--- src/rtl/anneal_controller.sv ---
// Annealing-run sequencer for a shorted-cell oscillator array: releases the array reset,
// settles for R cycles, counts phase mismatches against oscillator 0 for S cycles, resolves spins.
module anneal_controller #(
   parameter int N           = 4,
   parameter int CNT_W       = 16,
   parameter int SYNC_STAGES = 2
) (
   input  logic             clk,
   input  logic             rst,
   input  logic             start,
   input  logic             abort,
   input  logic [CNT_W-1:0] run_cycles,
   input  logic [CNT_W-1:0] sample_cycles,
   input  logic [N-1:0]     osc_in,
   output logic             osc_rstn,
   output logic             busy,
   output logic             done,
   output logic [N-1:0]     spins
);

   typedef enum logic [1:0] {
      ST_IDLE    = 2'd0,
      ST_RUN     = 2'd1,
      ST_SAMPLE  = 2'd2,
      ST_RESOLVE = 2'd3
   } state_t;

   localparam logic [CNT_W-1:0] CNT_ONE = CNT_W'(1);
   localparam logic [CNT_W-1:0] CNT_MAX = {CNT_W{1'b1}};

   state_t           state_q, state_d;
   logic [CNT_W-1:0] cnt_q, cnt_d;
   logic [CNT_W-1:0] r_q, r_d;
   logic [CNT_W-1:0] s_q, s_d;
   logic [CNT_W-1:0] mcnt_q [N];
   logic [CNT_W-1:0] mcnt_d [N];
   logic [N-1:0]     spins_q, spins_d;
   logic             done_q, done_d;
   logic             osc_rstn_q, osc_rstn_d;
   logic             busy_q, busy_d;
   logic [N-1:0]     sync_q [SYNC_STAGES];
   logic [N-1:0]     sync_s;

   assign sync_s = sync_q[SYNC_STAGES-1];

   // Per-oscillator synchronizer chain; osc_in is asynchronous to clk.
   always_ff @(posedge clk or posedge rst) begin
      if (rst) begin
         for (int s = 0; s < SYNC_STAGES; s++) begin
            sync_q[s] <= '0;
         end
      end else begin
         sync_q[0] <= osc_in;
         for (int s = 1; s < SYNC_STAGES; s++) begin
            sync_q[s] <= sync_q[s-1];
         end
      end
   end

   // Next-state, counter and output computation for the run sequencer.
   always_comb begin
      state_d = state_q;
      cnt_d   = cnt_q;
      r_d     = r_q;
      s_d     = s_q;
      mcnt_d  = mcnt_q;
      spins_d = spins_q;
      done_d  = 1'b0;
      case (state_q)
         ST_IDLE: begin
            if (start && !abort) begin
               r_d     = (run_cycles == '0) ? CNT_ONE : run_cycles;
               s_d     = (sample_cycles == '0) ? CNT_ONE : sample_cycles;
               cnt_d   = '0;
               for (int i = 0; i < N; i++) begin
                  mcnt_d[i] = '0;
               end
               state_d = ST_RUN;
            end else begin
               state_d = ST_IDLE;
            end
         end
         ST_RUN: begin
            if (abort) begin
               state_d = ST_IDLE;
            end else if (cnt_q == r_q - CNT_ONE) begin
               cnt_d   = '0;
               state_d = ST_SAMPLE;
            end else begin
               cnt_d   = cnt_q + CNT_ONE;
            end
         end
         ST_SAMPLE: begin
            if (abort) begin
               state_d = ST_IDLE;
            end else begin
               // Saturating mismatch count of each spin against the reference oscillator.
               for (int i = 1; i < N; i++) begin
                  if ((sync_s[i] ^ sync_s[0]) && (mcnt_q[i] != CNT_MAX)) begin
                     mcnt_d[i] = mcnt_q[i] + CNT_ONE;
                  end else begin
                     mcnt_d[i] = mcnt_q[i];
                  end
               end
               if (cnt_q == s_q - CNT_ONE) begin
                  cnt_d   = '0;
                  state_d = ST_RESOLVE;
               end else begin
                  cnt_d   = cnt_q + CNT_ONE;
               end
            end
         end
         ST_RESOLVE: begin
            state_d = ST_IDLE;
            if (!abort) begin
               spins_d[0] = 1'b0;
               for (int i = 1; i < N; i++) begin
                  spins_d[i] = ({mcnt_q[i], 1'b0} > {1'b0, s_q});
               end
               done_d = 1'b1;
            end else begin
               done_d = 1'b0;
            end
         end
         default: begin
            state_d = ST_IDLE;
         end
      endcase
      osc_rstn_d = (state_d == ST_RUN) || (state_d == ST_SAMPLE);
      busy_d     = (state_d != ST_IDLE);
   end

   // Sequencer state and registered outputs.
   always_ff @(posedge clk or posedge rst) begin
      if (rst) begin
         state_q    <= ST_IDLE;
         cnt_q      <= '0;
         r_q        <= '0;
         s_q        <= '0;
         for (int i = 0; i < N; i++) begin
            mcnt_q[i] <= '0;
         end
         spins_q    <= '0;
         done_q     <= 1'b0;
         osc_rstn_q <= 1'b0;
         busy_q     <= 1'b0;
      end else begin
         state_q    <= state_d;
         cnt_q      <= cnt_d;
         r_q        <= r_d;
         s_q        <= s_d;
         mcnt_q     <= mcnt_d;
         spins_q    <= spins_d;
         done_q     <= done_d;
         osc_rstn_q <= osc_rstn_d;
         busy_q     <= busy_d;
      end
   end

   assign osc_rstn = osc_rstn_q;
   assign busy     = busy_q;
   assign done     = done_q;
   assign spins    = spins_q;

endmodule

--- config.mk ---
export PLATFORM = asap7
export DESIGN_NAME = anneal_controller
export DESIGN_NICKNAME = d
export VERILOG_FILES = /design/src/rtl/anneal_controller.sv
export SDC_FILE = /design/constraint.sdc
export NUM_CORES = 1
export LEC_CHECK = 0
export BUFFER_PORTS_ARGS = -buffer_cell BUFx2_ASAP7_75t_R
export CORE_UTILIZATION = 55
export CORNER = WC
export DETAILED_ROUTE_END_ITERATION = 7
export PLACE_DENSITY = 0.75
export REMOVE_ABC_BUFFERS = 1
export SETUP_SLACK_MARGIN = 40.0
export SYNTH_ARGS = -nofsm -noshare
export SYNTH_HDL_FRONTEND = slang
export SYNTH_SLANG_ARGS = --single-unit
--- constraint.sdc ---
# times in ps, capacitances in fF
create_clock -name clk -period 1170 [get_ports clk]
set_clock_uncertainty 10 [all_clocks]
set_input_delay 175.5 -clock clk [delete_from_list [all_inputs] [get_ports clk]]
set_output_delay 175.5 -clock clk [all_outputs]
set_load 1 [all_outputs]
### Word level (Yosys, flattened, before mapping)

Index checks and enable logic that the tools add are counted.

| word-level totals | value |
|---|---|
| register bits after elaboration | 112 |
| bits in latches | 0 |
| RAM bits | 0 |
| bits in read-only memories | 0 |
| input port bits | 40 |
| output and inout port bits | 7 |
| logic and storage cells | 82 |
| memories | 0 |

| operators by class | value |
|---|---|
| add/subtract/negate cells | 6 |
| multipliers | 0 |
| divide/modulo/power cells | 0 |
| order comparisons | 3 |
| equal/unequal tests | 16 |
| shift operators | 0 |
| mux-type cells | 22 |
| bitwise gates (word level) | 4 |
| reductions and logical operators | 18 |

Operators with widths:

| operator | number |
|---|---|
| 16-bit 2-to-1 mux | 10 |
| 48-bit 2-to-1 mux | 2 |
| 48-bit one-hot mux with 2 select lines | 1 |
| 16-bit by 1-bit adder with 16-bit output, second input constant | 4 |
| 17-bit by 16-bit greater-than comparator with 1-bit output | 3 |
| 16-bit inequality test, second input constant | 3 |
| 16-bit one-hot mux with 3 select lines | 1 |
| 16-bit == test | 2 |
| 16-bit zero test | 2 |
| 16-bit by 1-bit subtractor with 16-bit output, second input constant | 2 |
| 4-bit AND reduction | 4 |
| 2-bit inequality test, second input constant | 6 |
| 2-bit 2-to-1 mux | 4 |
| 2-bit one-hot mux with 4 select lines | 1 |
| 2-bit == test, second input constant | 3 |
| 2-bit by 1-bit == test with 1-bit output, second input constant | 2 |
| 1-bit logical AND | 4 |
| 2-bit AND reduction | 2 |
| 2-bit nonzero test | 2 |
| 1-bit 2-to-1 mux | 3 |
| 3-bit nonzero test | 1 |
| 1-bit XOR | 3 |
| 2-bit zero test | 1 |
| 1-bit zero test | 1 |
| 2 further kinds | 2 |

### Depth between registers and ports, before layout

Gate-level depths: netlist (run 1).

| logic depth | value |
|---|---|
| depth in word-level cells | 7 |
| mapped depth | 11 |
| gate-level depth less buffers | 8 |

### Least setup slack after synthesis (run 1)

Ideal clock, no wire load.

| timing | value |
|---|---|
| path kind | input-to-reg |
| from | input start |
| to | register cnt_q[15] |
| setup time | 33.8 ps |
| arrival time | 615.1 ps |
| required time | 1126.2 ps |
| slack | 511.1 ps |
| stages on the path | 8 |
| path buffers | 0 |
| path through | INVx1 AO211x2 OR5x1 OR5x1 OR3x1 OR3x1 XOR2x2 AND2x2 |

| between the ends | value |
|---|---|
| cells in the longest elaborated chain, start to end | 3 |

RTL lines:

| element | RTL line | text |
|---|---|---|
| start: declaration | 10 | `input logic start,` |
| 1-bit logical AND | 71 | `if (start && !abort) begin` |
| 2-bit inequality test (no source line) | -- |  |
| 4-bit AND reduction (no source line) | -- |  |
| end signal: assignment | 149 | `cnt_q <= cnt_d;` |
| end: declaration | 32 | `logic [CNT_W-1:0] cnt_q, cnt_d;` |

Every way passes these cells.
A chain may end at the register's enable or synchronous reset.

### Final worst setup path (run 1)

| timing | value |
|---|---|
| from | register s_q[2] |
| to | register cnt_q[1] |

| between the ends | value |
|---|---|
| cells in the longest elaborated chain, start to end | 5 |

RTL lines:

| element | RTL line | text |
|---|---|---|
| start: declaration | 34 | `logic [CNT_W-1:0] s_q, s_d;` |
| start signal: assignment | 139 | `s_q <= '0;` |
| start signal: assignment | 151 | `s_q <= s_d;` |
| 16-bit by 1-bit subtractor with 16-bit output | 105 | `if (cnt_q == s_q - CNT_ONE) begin` |
| 16-bit == test | 105 |  |
| 16-bit 2-to-1 mux | 105 |  |
| 16-bit 2-to-1 mux | 94 | `if (abort) begin` |
| 16-bit one-hot mux with 3 select lines | 69 | `case (state_q)` |

Every way passes these cells. The select of a mux whose other input is x is not followed.

==> impl_metrics.tcl, run 1 <==
set metrics [dict create \
    synth.largest_area_cell "DFFASRHQNx1" \
    cts_buffer_depth 2 \
    initial_core_util 0.565 \
    rows 51 \
    vias_per_cell 7.66 \
    ys.flop_type "DFFASRHQNx1" \
    status "complete, no violations" \
    synth_cell_types 42 \
    layout-drive-gt1-share 0.320 \
    grt_max_degree 68 \
    postRouteAntennaNets 0 \
    worstMarginPinSlew_ps 253 \
    cp_top_family "simple AND/OR/NAND/NOR gates" \
    ctsResizeCount 0 \
    synthesis.area_um2 109 \
    clockRootBuffer "BUFx4" \
    cp_max_fo 16 \
    drt-initial-drc-count 240 \
    pwr_density_cell_nw_per_um2 2040 \
    finalPower_mw 0.242 \
    grt_pass1_vias 6957 \
    fmax_mhz 1320 \
    die_area_um2 259 \
    slowest_delay_ps 148 \
    syn_area_per_cell_um2 0.139 \
    totalWireLength_um 2160 \
    cts_buffers 9 \
    timing.final.max_slew_violations 0 \
    ys_ff_latch 112 \
    dp_cells 1001 \
    peakVddDrop_uv 721 \
    cts.reportedPaths.clkPinSlew_ps 49 \
    area_growth_pct 8.63 \
    first_pass_iters 4 \
    finalWorstSetupSlack_ps 414 \
    place.gp.congestion 0.596 \
    ys_seq_area_frac 0.389 \
    setup_viol 0 \
    postCtsHoldBufs 0 \
    grt_use_total 0.101 \
    p_leak_nw 1140 \
    worstSetupPathType "flop to flop" \
    final_cells 1017 \
    grt_remaining_overflow 0 \
    syn_inst 785 \
    fp.dieW_um 16.1 \
    fin_crit_sh 0.646 \
    hold_violations 0 \
    clock-sinks 112 \
    synth_top_area_frac 0.389 \
    async_reset_ff_frac 1.00 \
    fillerInstances 1060 \
    cts_setup_buffers 0 \
    drcViolationCount 0 \
    wl_per_cell_um 2.12 \
    htree_levels 3 \
    arrival_ps 840 \
    die_h_um 16.1 \
    cts_tree "done" \
    start_kind "flop" \
    max-cap-violations 0 \
    grt_pass1_wl_um 3440 \
    ios 47 \
    whs_ps 51.2 \
    dp_hpwl_um 1580 \
    cpMostUsedCell "OR5x1" \
    rsz0062_at_grt "false" \
    dp_slack_ps 430 \
    via_count 7791 \
    synthTopCellsByArea "DFFASRHQNx1 39%, OA21x2 6.9%, XNOR2x2 5.4%" \
    crit_chain "AND4x1 > AND5x1 > XNOR2x2 > OR5x1 > OR5x1 > AND2x2 > AO21x2 > OA211x2" \
    timing.setup.tns_ps 0 \
    finalCriticalPeriod_ps 756 \
    crit_buf_inv 0 \
    clkLatencyLatePin_ps 101 \
    coreArea_um2 193 \
    required_ps 1254 \
    cpMaxStageDelayCell "DFFASRHQNx1" \
    portBuffers 45 \
    fin_nets 950 \
    end_kind "flop" \
    min_path_type "flop to flop" \
    yosys_warnings 1 \
    relSlewSlack 0.209 \
    antennaDiodeCount 0 \
]
[cells in the final DEF, fill, tap and decap left out, drive strengths merged, types with 15 or more instances in the layout]
cell type,instances
XOR2,17
OA21,74
AO21,49
OR2,45
AOI21,15
AND4,16
AND2,17
OR4,23
XNOR2,37
AND3,32
NAND2,42
BUF,60
OAI21,44
INV,84
OR3,37
DFFASRHQN,112
OA211,19
TIEHI,112
[power by group]
part           leakage [nW]  switching [mW]  internal (mW)  total (mW)
logic                   859          0.0328         0.0470      0.0806
clock network          25.7          0.0291         0.0159      0.0450
registers               251          0.0292         0.0868       0.116
[registers in the layout (all words and copies together), names as in the netlist]
name,count
sync_q,4
done,1
sync_s,4
spins,3
busy,1
cnt_q,16
state_q,2
mcnt_q,48
r_q,16
osc_rstn,1
s_q,16
[stage by stage]
step                area [um2]   util
floorplan                  110      -
global placement           117  0.605
detailed placement         117  0.605
CTS                        119  0.613
global route               119  0.613
finish                     119  0.613
[final timing paths]
kind,start,endpoint,slack (ps),cells after the start
hold reg to reg,sync_q[5],sync_s[1],51,1
min in group asynchronous,rst,mcnt_q[37],113,2
setup / recovery,s_q[2],cnt_q[1],414,8
hold / removal,sync_q[5],sync_s[1],51,1
setup reg to reg,s_q[2],cnt_q[1],414,8
max in group asynchronous,rst,mcnt_q[19],815,3
[synth_stat cells (17+ instances only)]
cell type,instances
NAND2x1,41
OAI21x1,44
AND3x1,32
OR3x1,37
AO21x1,48
OA21x2,74
XNOR2x2,37
OA211x2,19
OR2x2,45
XOR2x2,17
INVx1,80
OR4x1,23
DFFASRHQNx1,112
BUFx2,34
AND2x2,17
[cell families (layout without fill, tap and decap cells)]
family / after synthesis / after routing / share of synthesized area
and+or+nand+nor: 251 / 251 / 0.219
AOI/OAI and AO/OA: 233 / 233 / 0.237
buffers and inverters: 125 / 144 / 0.0646
DFF: 112 / 112 / 0.389
xor gates and xnor gates: 54 / 54 / 0.0793
adders and majority gates: 8 / 8 / 0.00962
other: 2 / 113 / 0.000801
[cell type report]
class	count	area (um2)	area share
multi-input cells	546	59.6	0.502
flip-flops and latches	112	42.5	0.358
tie cells	113	4.94	0.0417
inverters	80	3.54	0.0299
repair buffers	48	3.51	0.0296
well taps	102	2.97	0.0251
clock buffers	12	1.24	0.0105
clock inverters	4	0.350	0.00295
[routing by layer]
metal	share of wire	vias up	wire, um	track usage
M1	-	2887	-	-
M2	0.38	4397	824	0.244
M3	0.49	472	1050	0.200
M4	0.11	35	237	0.0265
M5	0.020	0	44	0.0234
M6	0	0	0	0
M7	0	-	0	0
No activity file was read; power rests on OpenSTA's default activity.
==> run 2: changes to the inputs <==
==> constraint.sdc (replaced) <==
# times in ps, capacitances in fF
create_clock -name clk -period 788 [get_ports clk]
set_clock_uncertainty 10 [all_clocks]
set_input_delay 118.2 -clock clk [delete_from_list [all_inputs] [get_ports clk]]
set_output_delay 118.2 -clock clk [all_outputs]
set_load 1 [all_outputs]
==> impl_metrics.tcl, run 2 (synthesis gave the netlist of run 1 again) <==
set metrics [dict create \
    whs_ps 26.1 \
    largest_reg_flops 48 \
    vias_per_cell 7.54 \
    placed_cell_area_um2 118 \
    crit_buf_inv 1 \
    worstMarginPinSlew_ps 219 \
    rsz0062_at_grt "false" \
    worstSetupPathType "flop to flop" \
    clock-sinks 112 \
    postRouteAntennaNets 0 \
    p_leak_nw 1170 \
    cp_top_family "simple AND/OR/NAND/NOR gates" \
    hold_path_depth 2 \
    grt_pass1_wl_um 3490 \
    first_pass_iters 4 \
    die_area_um2 259 \
    peakVddDrop_uv 1000 \
    totalWireLength_um 2190 \
    fillerInstances 1093 \
    fin_nets 969 \
    rows 51 \
    regArea_um2 42.5 \
    fin_crit_sh 0.900 \
    antennaDiodeCount 0 \
    die_h_um 16.1 \
    area_growth_pct 10.1 \
    layout-drive-gt1-share 0.333 \
    cp_max_fo 16 \
    coreArea_um2 193 \
    rr_endpoint "cnt_q[1]" \
    cpMaxStageDelayCell "DFFASRHQNx1" \
    cpMostUsedCell "AND4x1" \
    drcViolationCount 0 \
    htree_levels 3 \
    grt_use_total 0.103 \
    worst-r2r-setup-slack_ps 79 \
    drt-initial-drc-count 253 \
    top_register "mcnt_q" \
    worstReg2RegStart "s_q[0]" \
    fmax_mhz 1410 \
    cts_buffers 9 \
    worst-path-stages 9 \
    rr_worst_depth 9 \
    required_ps 870 \
    cts.reportedPaths.clkPinSlew_ps 49 \
    clkLatencyLatePin_ps 100 \
    wl_per_cell_um 2.11 \
    status "complete, no violations" \
    arrival_ps 791 \
    clockRootBuffer "BUFx4" \
    crit_chain "AND4x1 > BUFx2 > AND4x1 > XNOR2x2 > OR4x1 > OR5x1 > AND2x2 > AO21x2 > OA211x2" \
    finalCriticalPeriod_ps 709 \
    min_path_type "input pin to flop" \
    place.gp.congestion 0.594 \
    end_kind "flop" \
    ios 47 \
    crit_end "cnt_q[1]" \
    max-cap-violations 0 \
    dp_hpwl_um 1590 \
    timing.final.max_slew_violations 0 \
    portBuffers 45 \
    via_count 7800 \
    fp.dieW_um 16.1 \
    final_cell_mix "112 x DFFASRHQNx1, 112 x TIEHIx1, 79 x INVx1" \
    drt-m2-wl_um 824 \
    setup_viol 0 \
    cts_tree "done" \
    hold_violations 0 \
    grt_pass1_vias 7020 \
    initial_core_util 0.565 \
    relSlewSlack 0.315 \
    timing.setup.tns_ps 0 \
    multi_input_area_um2 59.6 \
    crit_start "s_q[0]" \
    design_area_um2 120 \
    cts_buffer_depth 2 \
    start_kind "flop" \
    pwr_density_cell_nw_per_um2 3030 \
    m4WireLength_um 249 \
    grt_remaining_overflow 0 \
    wl_m3_um 1080 \
    slowest_delay_ps 125 \
    cts_setup_buffers 0 \
    grt_max_degree 61 \
]
run 2: final cells by class:
cell class | count | area share
clock inverter | 2 | 0.00133
clock buffer | 12 | 0.0122
inverter | 80 | 0.0295
timing repair buffer | 67 | 0.0425
multi-input combinational | 546 | 0.495
sequential | 112 | 0.353
tie | 113 | 0.0411
tap | 102 | 0.0247
run 2: per-layer routing:
layer | track usage | part of all wire | vias up
M3 | 0.204 | 0.49 | 459
M7 | 0 | 0 | -
M6 | 0 | 0 | 0
M1 | - | - | 2923
M2 | 0.253 | 0.38 | 4386
M5 | 0.0198 | 0.015 | 0
M4 | 0.0250 | 0.11 | 32
run 2: what timing repair did:
action                                  in CTS  in global routing
resized for setup                            0                  0
endpoints found under the hold margin        1                  3
hold buffers                                 1                  3
endpoints found under the setup margin       0                  0
run 2: through the flow:
step           setup WS (ps)  total power, mW   util  std cells
3_5_place_dp            90.6            0.297  0.612       1016
3_3_place_gp            97.5            0.295  0.612       1016
2_1_floorplan           85.4            0.273      -        851
5_1_grt                 57.9            0.377  0.622       1034
6_report                78.7            0.364  0.622       1034
4_1_cts                 82.5            0.364  0.621       1031
run 2: power by group:
part	switching [mW]	internal (mW)	total, mW
combinational	0.0562	0.0720	0.129
clock	0.0410	0.0280	0.0690
sequential	0.0370	0.129	0.166
run 2: worst min-delay path by stage:
stage	start	endpoint	slack (ps)
after floorplan	sync_q[4]	sync_s[0]	57
after global placement	sync_q[5]	sync_s[1]	58
after detailed placement	sync_q[6]	sync_s[2]	58
after CTS	osc_in[0]	sync_q[4]	0.8
after global routing	osc_in[1]	sync_q[5]	20
final	osc_in[1]	sync_q[5]	26
==> run 3: changes to the inputs <==
--- a/config.mk
+++ b/config.mk
@@ -9,9 +9,10 @@
 export CORE_UTILIZATION = 55
 export CORNER = WC
 export DETAILED_ROUTE_END_ITERATION = 7
-export PLACE_DENSITY = 0.75
+export PLACE_DENSITY_LB_ADDON = 0.25
 export REMOVE_ABC_BUFFERS = 1
 export SETUP_SLACK_MARGIN = 40.0
+export SKIP_CTS_REPAIR_TIMING = 1
 export SYNTH_ARGS = -nofsm -noshare
 export SYNTH_HDL_FRONTEND = slang
 export SYNTH_SLANG_ARGS = --single-unit
==> constraint.sdc (replaced) <==
# times in ps, capacitances in fF
create_clock -name clk -period 640 [get_ports clk]
set_clock_uncertainty 10 [all_clocks]
set_input_delay 96 -clock clk [delete_from_list [all_inputs] [get_ports clk]]
set_output_delay 96 -clock clk [all_outputs]
set_load 1 [all_outputs]
==> impl_metrics.tcl, run 3 (synthesis gave the netlist of run 1 again) <==
set metrics [dict create \
    combPwrFrac 0.411 \
    pwr_density_cell_nw_per_um2 3640 \
    clock-sinks 112 \
    worstSetupPathType "flop to flop" \
    postRouteAntennaNets 0 \
    layout-drive-gt1-share 0.396 \
    vias_per_cell 7.35 \
    fin_crit_sh 0.955 \
    totalWireLength_um 2290 \
    clockRootBuffer "BUFx4" \
    cp_max_fo 6 \
    crit_chain "AND4x2 > BUFx6f > AND4x1 > XNOR2x2 > OR4x1 > OR5x1 > AND2x2 > AO21x2 > BUFx2 > AND3x1" \
    cp_top_family "simple AND/OR/NAND/NOR gates" \
    cts_buffer_depth 2 \
    required_ps 729 \
    status "complete, no violations" \
    switching_share 0.382 \
    hold_violations 0 \
    initial_core_util 0.565 \
    die_area_um2 259 \
    crit_buf_inv 2 \
    die_h_um 16.1 \
    place.gp.congestion 0.561 \
    cts_tree "done" \
    dp_slack_ps 4.66 \
    fp.dieW_um 16.1 \
    max-cap-violations 0 \
    grt_pass1_vias 7245 \
    arrival_ps 700 \
    power.share.sequential 0.405 \
    cts_buffers 9 \
    grt_pass1_wl_um 3590 \
    clkLatencyLatePin_ps 105 \
    cpMaxStageDelayCell "DFFASRHQNx1" \
    setup_viol 0 \
    antennaDiodeCount 0 \
    drt-m2-wl_um 846 \
    coreArea_um2 193 \
    start_kind "flop" \
    slowest_delay_ps 97 \
    grt_max_degree 72 \
    peakVddDrop_uv 1590 \
    p_leak_nw 1300 \
    min_path_type "input pin to flop" \
    timing.final.max_slew_violations 0 \
    grt_use_total 0.107 \
    finalCoreUtilization 0.664 \
    portBuffers 45 \
    clkPwrFrac 0.184 \
    placed_cell_area_um2 122 \
    m4WireLength_um 252 \
    wl_per_cell_um 2.03 \
    dp_hpwl_um 1690 \
    final_cell_mix "144 x BUFx2, 112 x DFFASRHQNx1, 112 x TIEHIx1" \
    dp_cells 1075 \
    grt_remaining_overflow 0 \
    drcViolationCount 0 \
    drt-initial-drc-count 190 \
    htree_levels 3 \
    via_count 8303 \
    worstMarginPinSlew_ps 278 \
    finalWorstSetupSlack_ps 28.9 \
    largest_reg_flops 48 \
    relSlewSlack 0.131 \
    final_common_cell "BUFx2" \
    final_cells 1130 \
    design_area_um2 128 \
    end_kind "flop" \
    first_pass_iters 4 \
    rsz0062_at_grt "true" \
    finalCriticalPeriod_ps 611 \
    cts.reportedPaths.clkPinSlew_ps 57 \
    ios 47 \
    power.switching_mw 0.179 \
    fmax_mhz 1640 \
    fin_nets 1063 \
    timing.setup.tns_ps 0 \
    wl_m3_um 1170 \
    internal_power_mw 0.288 \
    area_growth_pct 17.5 \
    top_register "mcnt_q" \
    rows 51 \
]
-- run 3: power groups by stage --
stage	clock, mW	combinational [mW]	sequential (mW)
global placement	0	0.181	0.193
CTS	0.0871	0.184	0.190
finish	0.0859	0.192	0.189
global route	0.0913	0.201	0.192
floorplan	0	0.130	0.205
detailed placement	0	0.183	0.193
-- run 3: through the flow --
step / power (mW) / hold WS [ps]
after floorplan: 0.335 / 57.2
after global placement: 0.375 / 58.2
after detailed placement: 0.377 / 57.9
after CTS: 0.460 / -29.5
after global routing: 0.484 / -0.351
final: 0.468 / 6.12
-- run 3: worst paths after layout --
kind	start	endpoint	slack [ps]	depth (start not counted)
worst min-delay path	run_cycles[9]	r_q[9]	6	2
worst max register to register	s_q[0]	cnt_q[12]	29	10
worst max-delay path	s_q[0]	cnt_q[12]	29	10
max in group asynchronous	rst	cnt_q[9]	388	3
worst min register to register	sync_q[4]	sync_s[0]	57	1
min in group asynchronous	rst	mcnt_q[32]	27	2
-- run 3: area by class of cell --
class | instances | area (um2)
Timing Repair Buffer | 159 | 12.0
Clock buffer | 9 | 0.919
Fill cell | 1061 | 65.0
Sequential cell | 112 | 42.5
Clock inverter | 7 | 1.57
Multi-Input combinational cell | 548 | 59.9
Tie cell | 113 | 4.94
Inverter | 80 | 3.54
Tap cell | 102 | 2.97
-- run 3: per-layer routing --
layer / global-route usage / part of all wire / vias up
M1: - / - / 3116
M2: 0.257 / 0.37 / 4660
M3: 0.217 / 0.51 / 501
M4: 0.0295 / 0.11 / 26
M5: 0.0166 / 0.011 / 0
M6: 0 / 0 / 0
M7: 0 / 0 / -
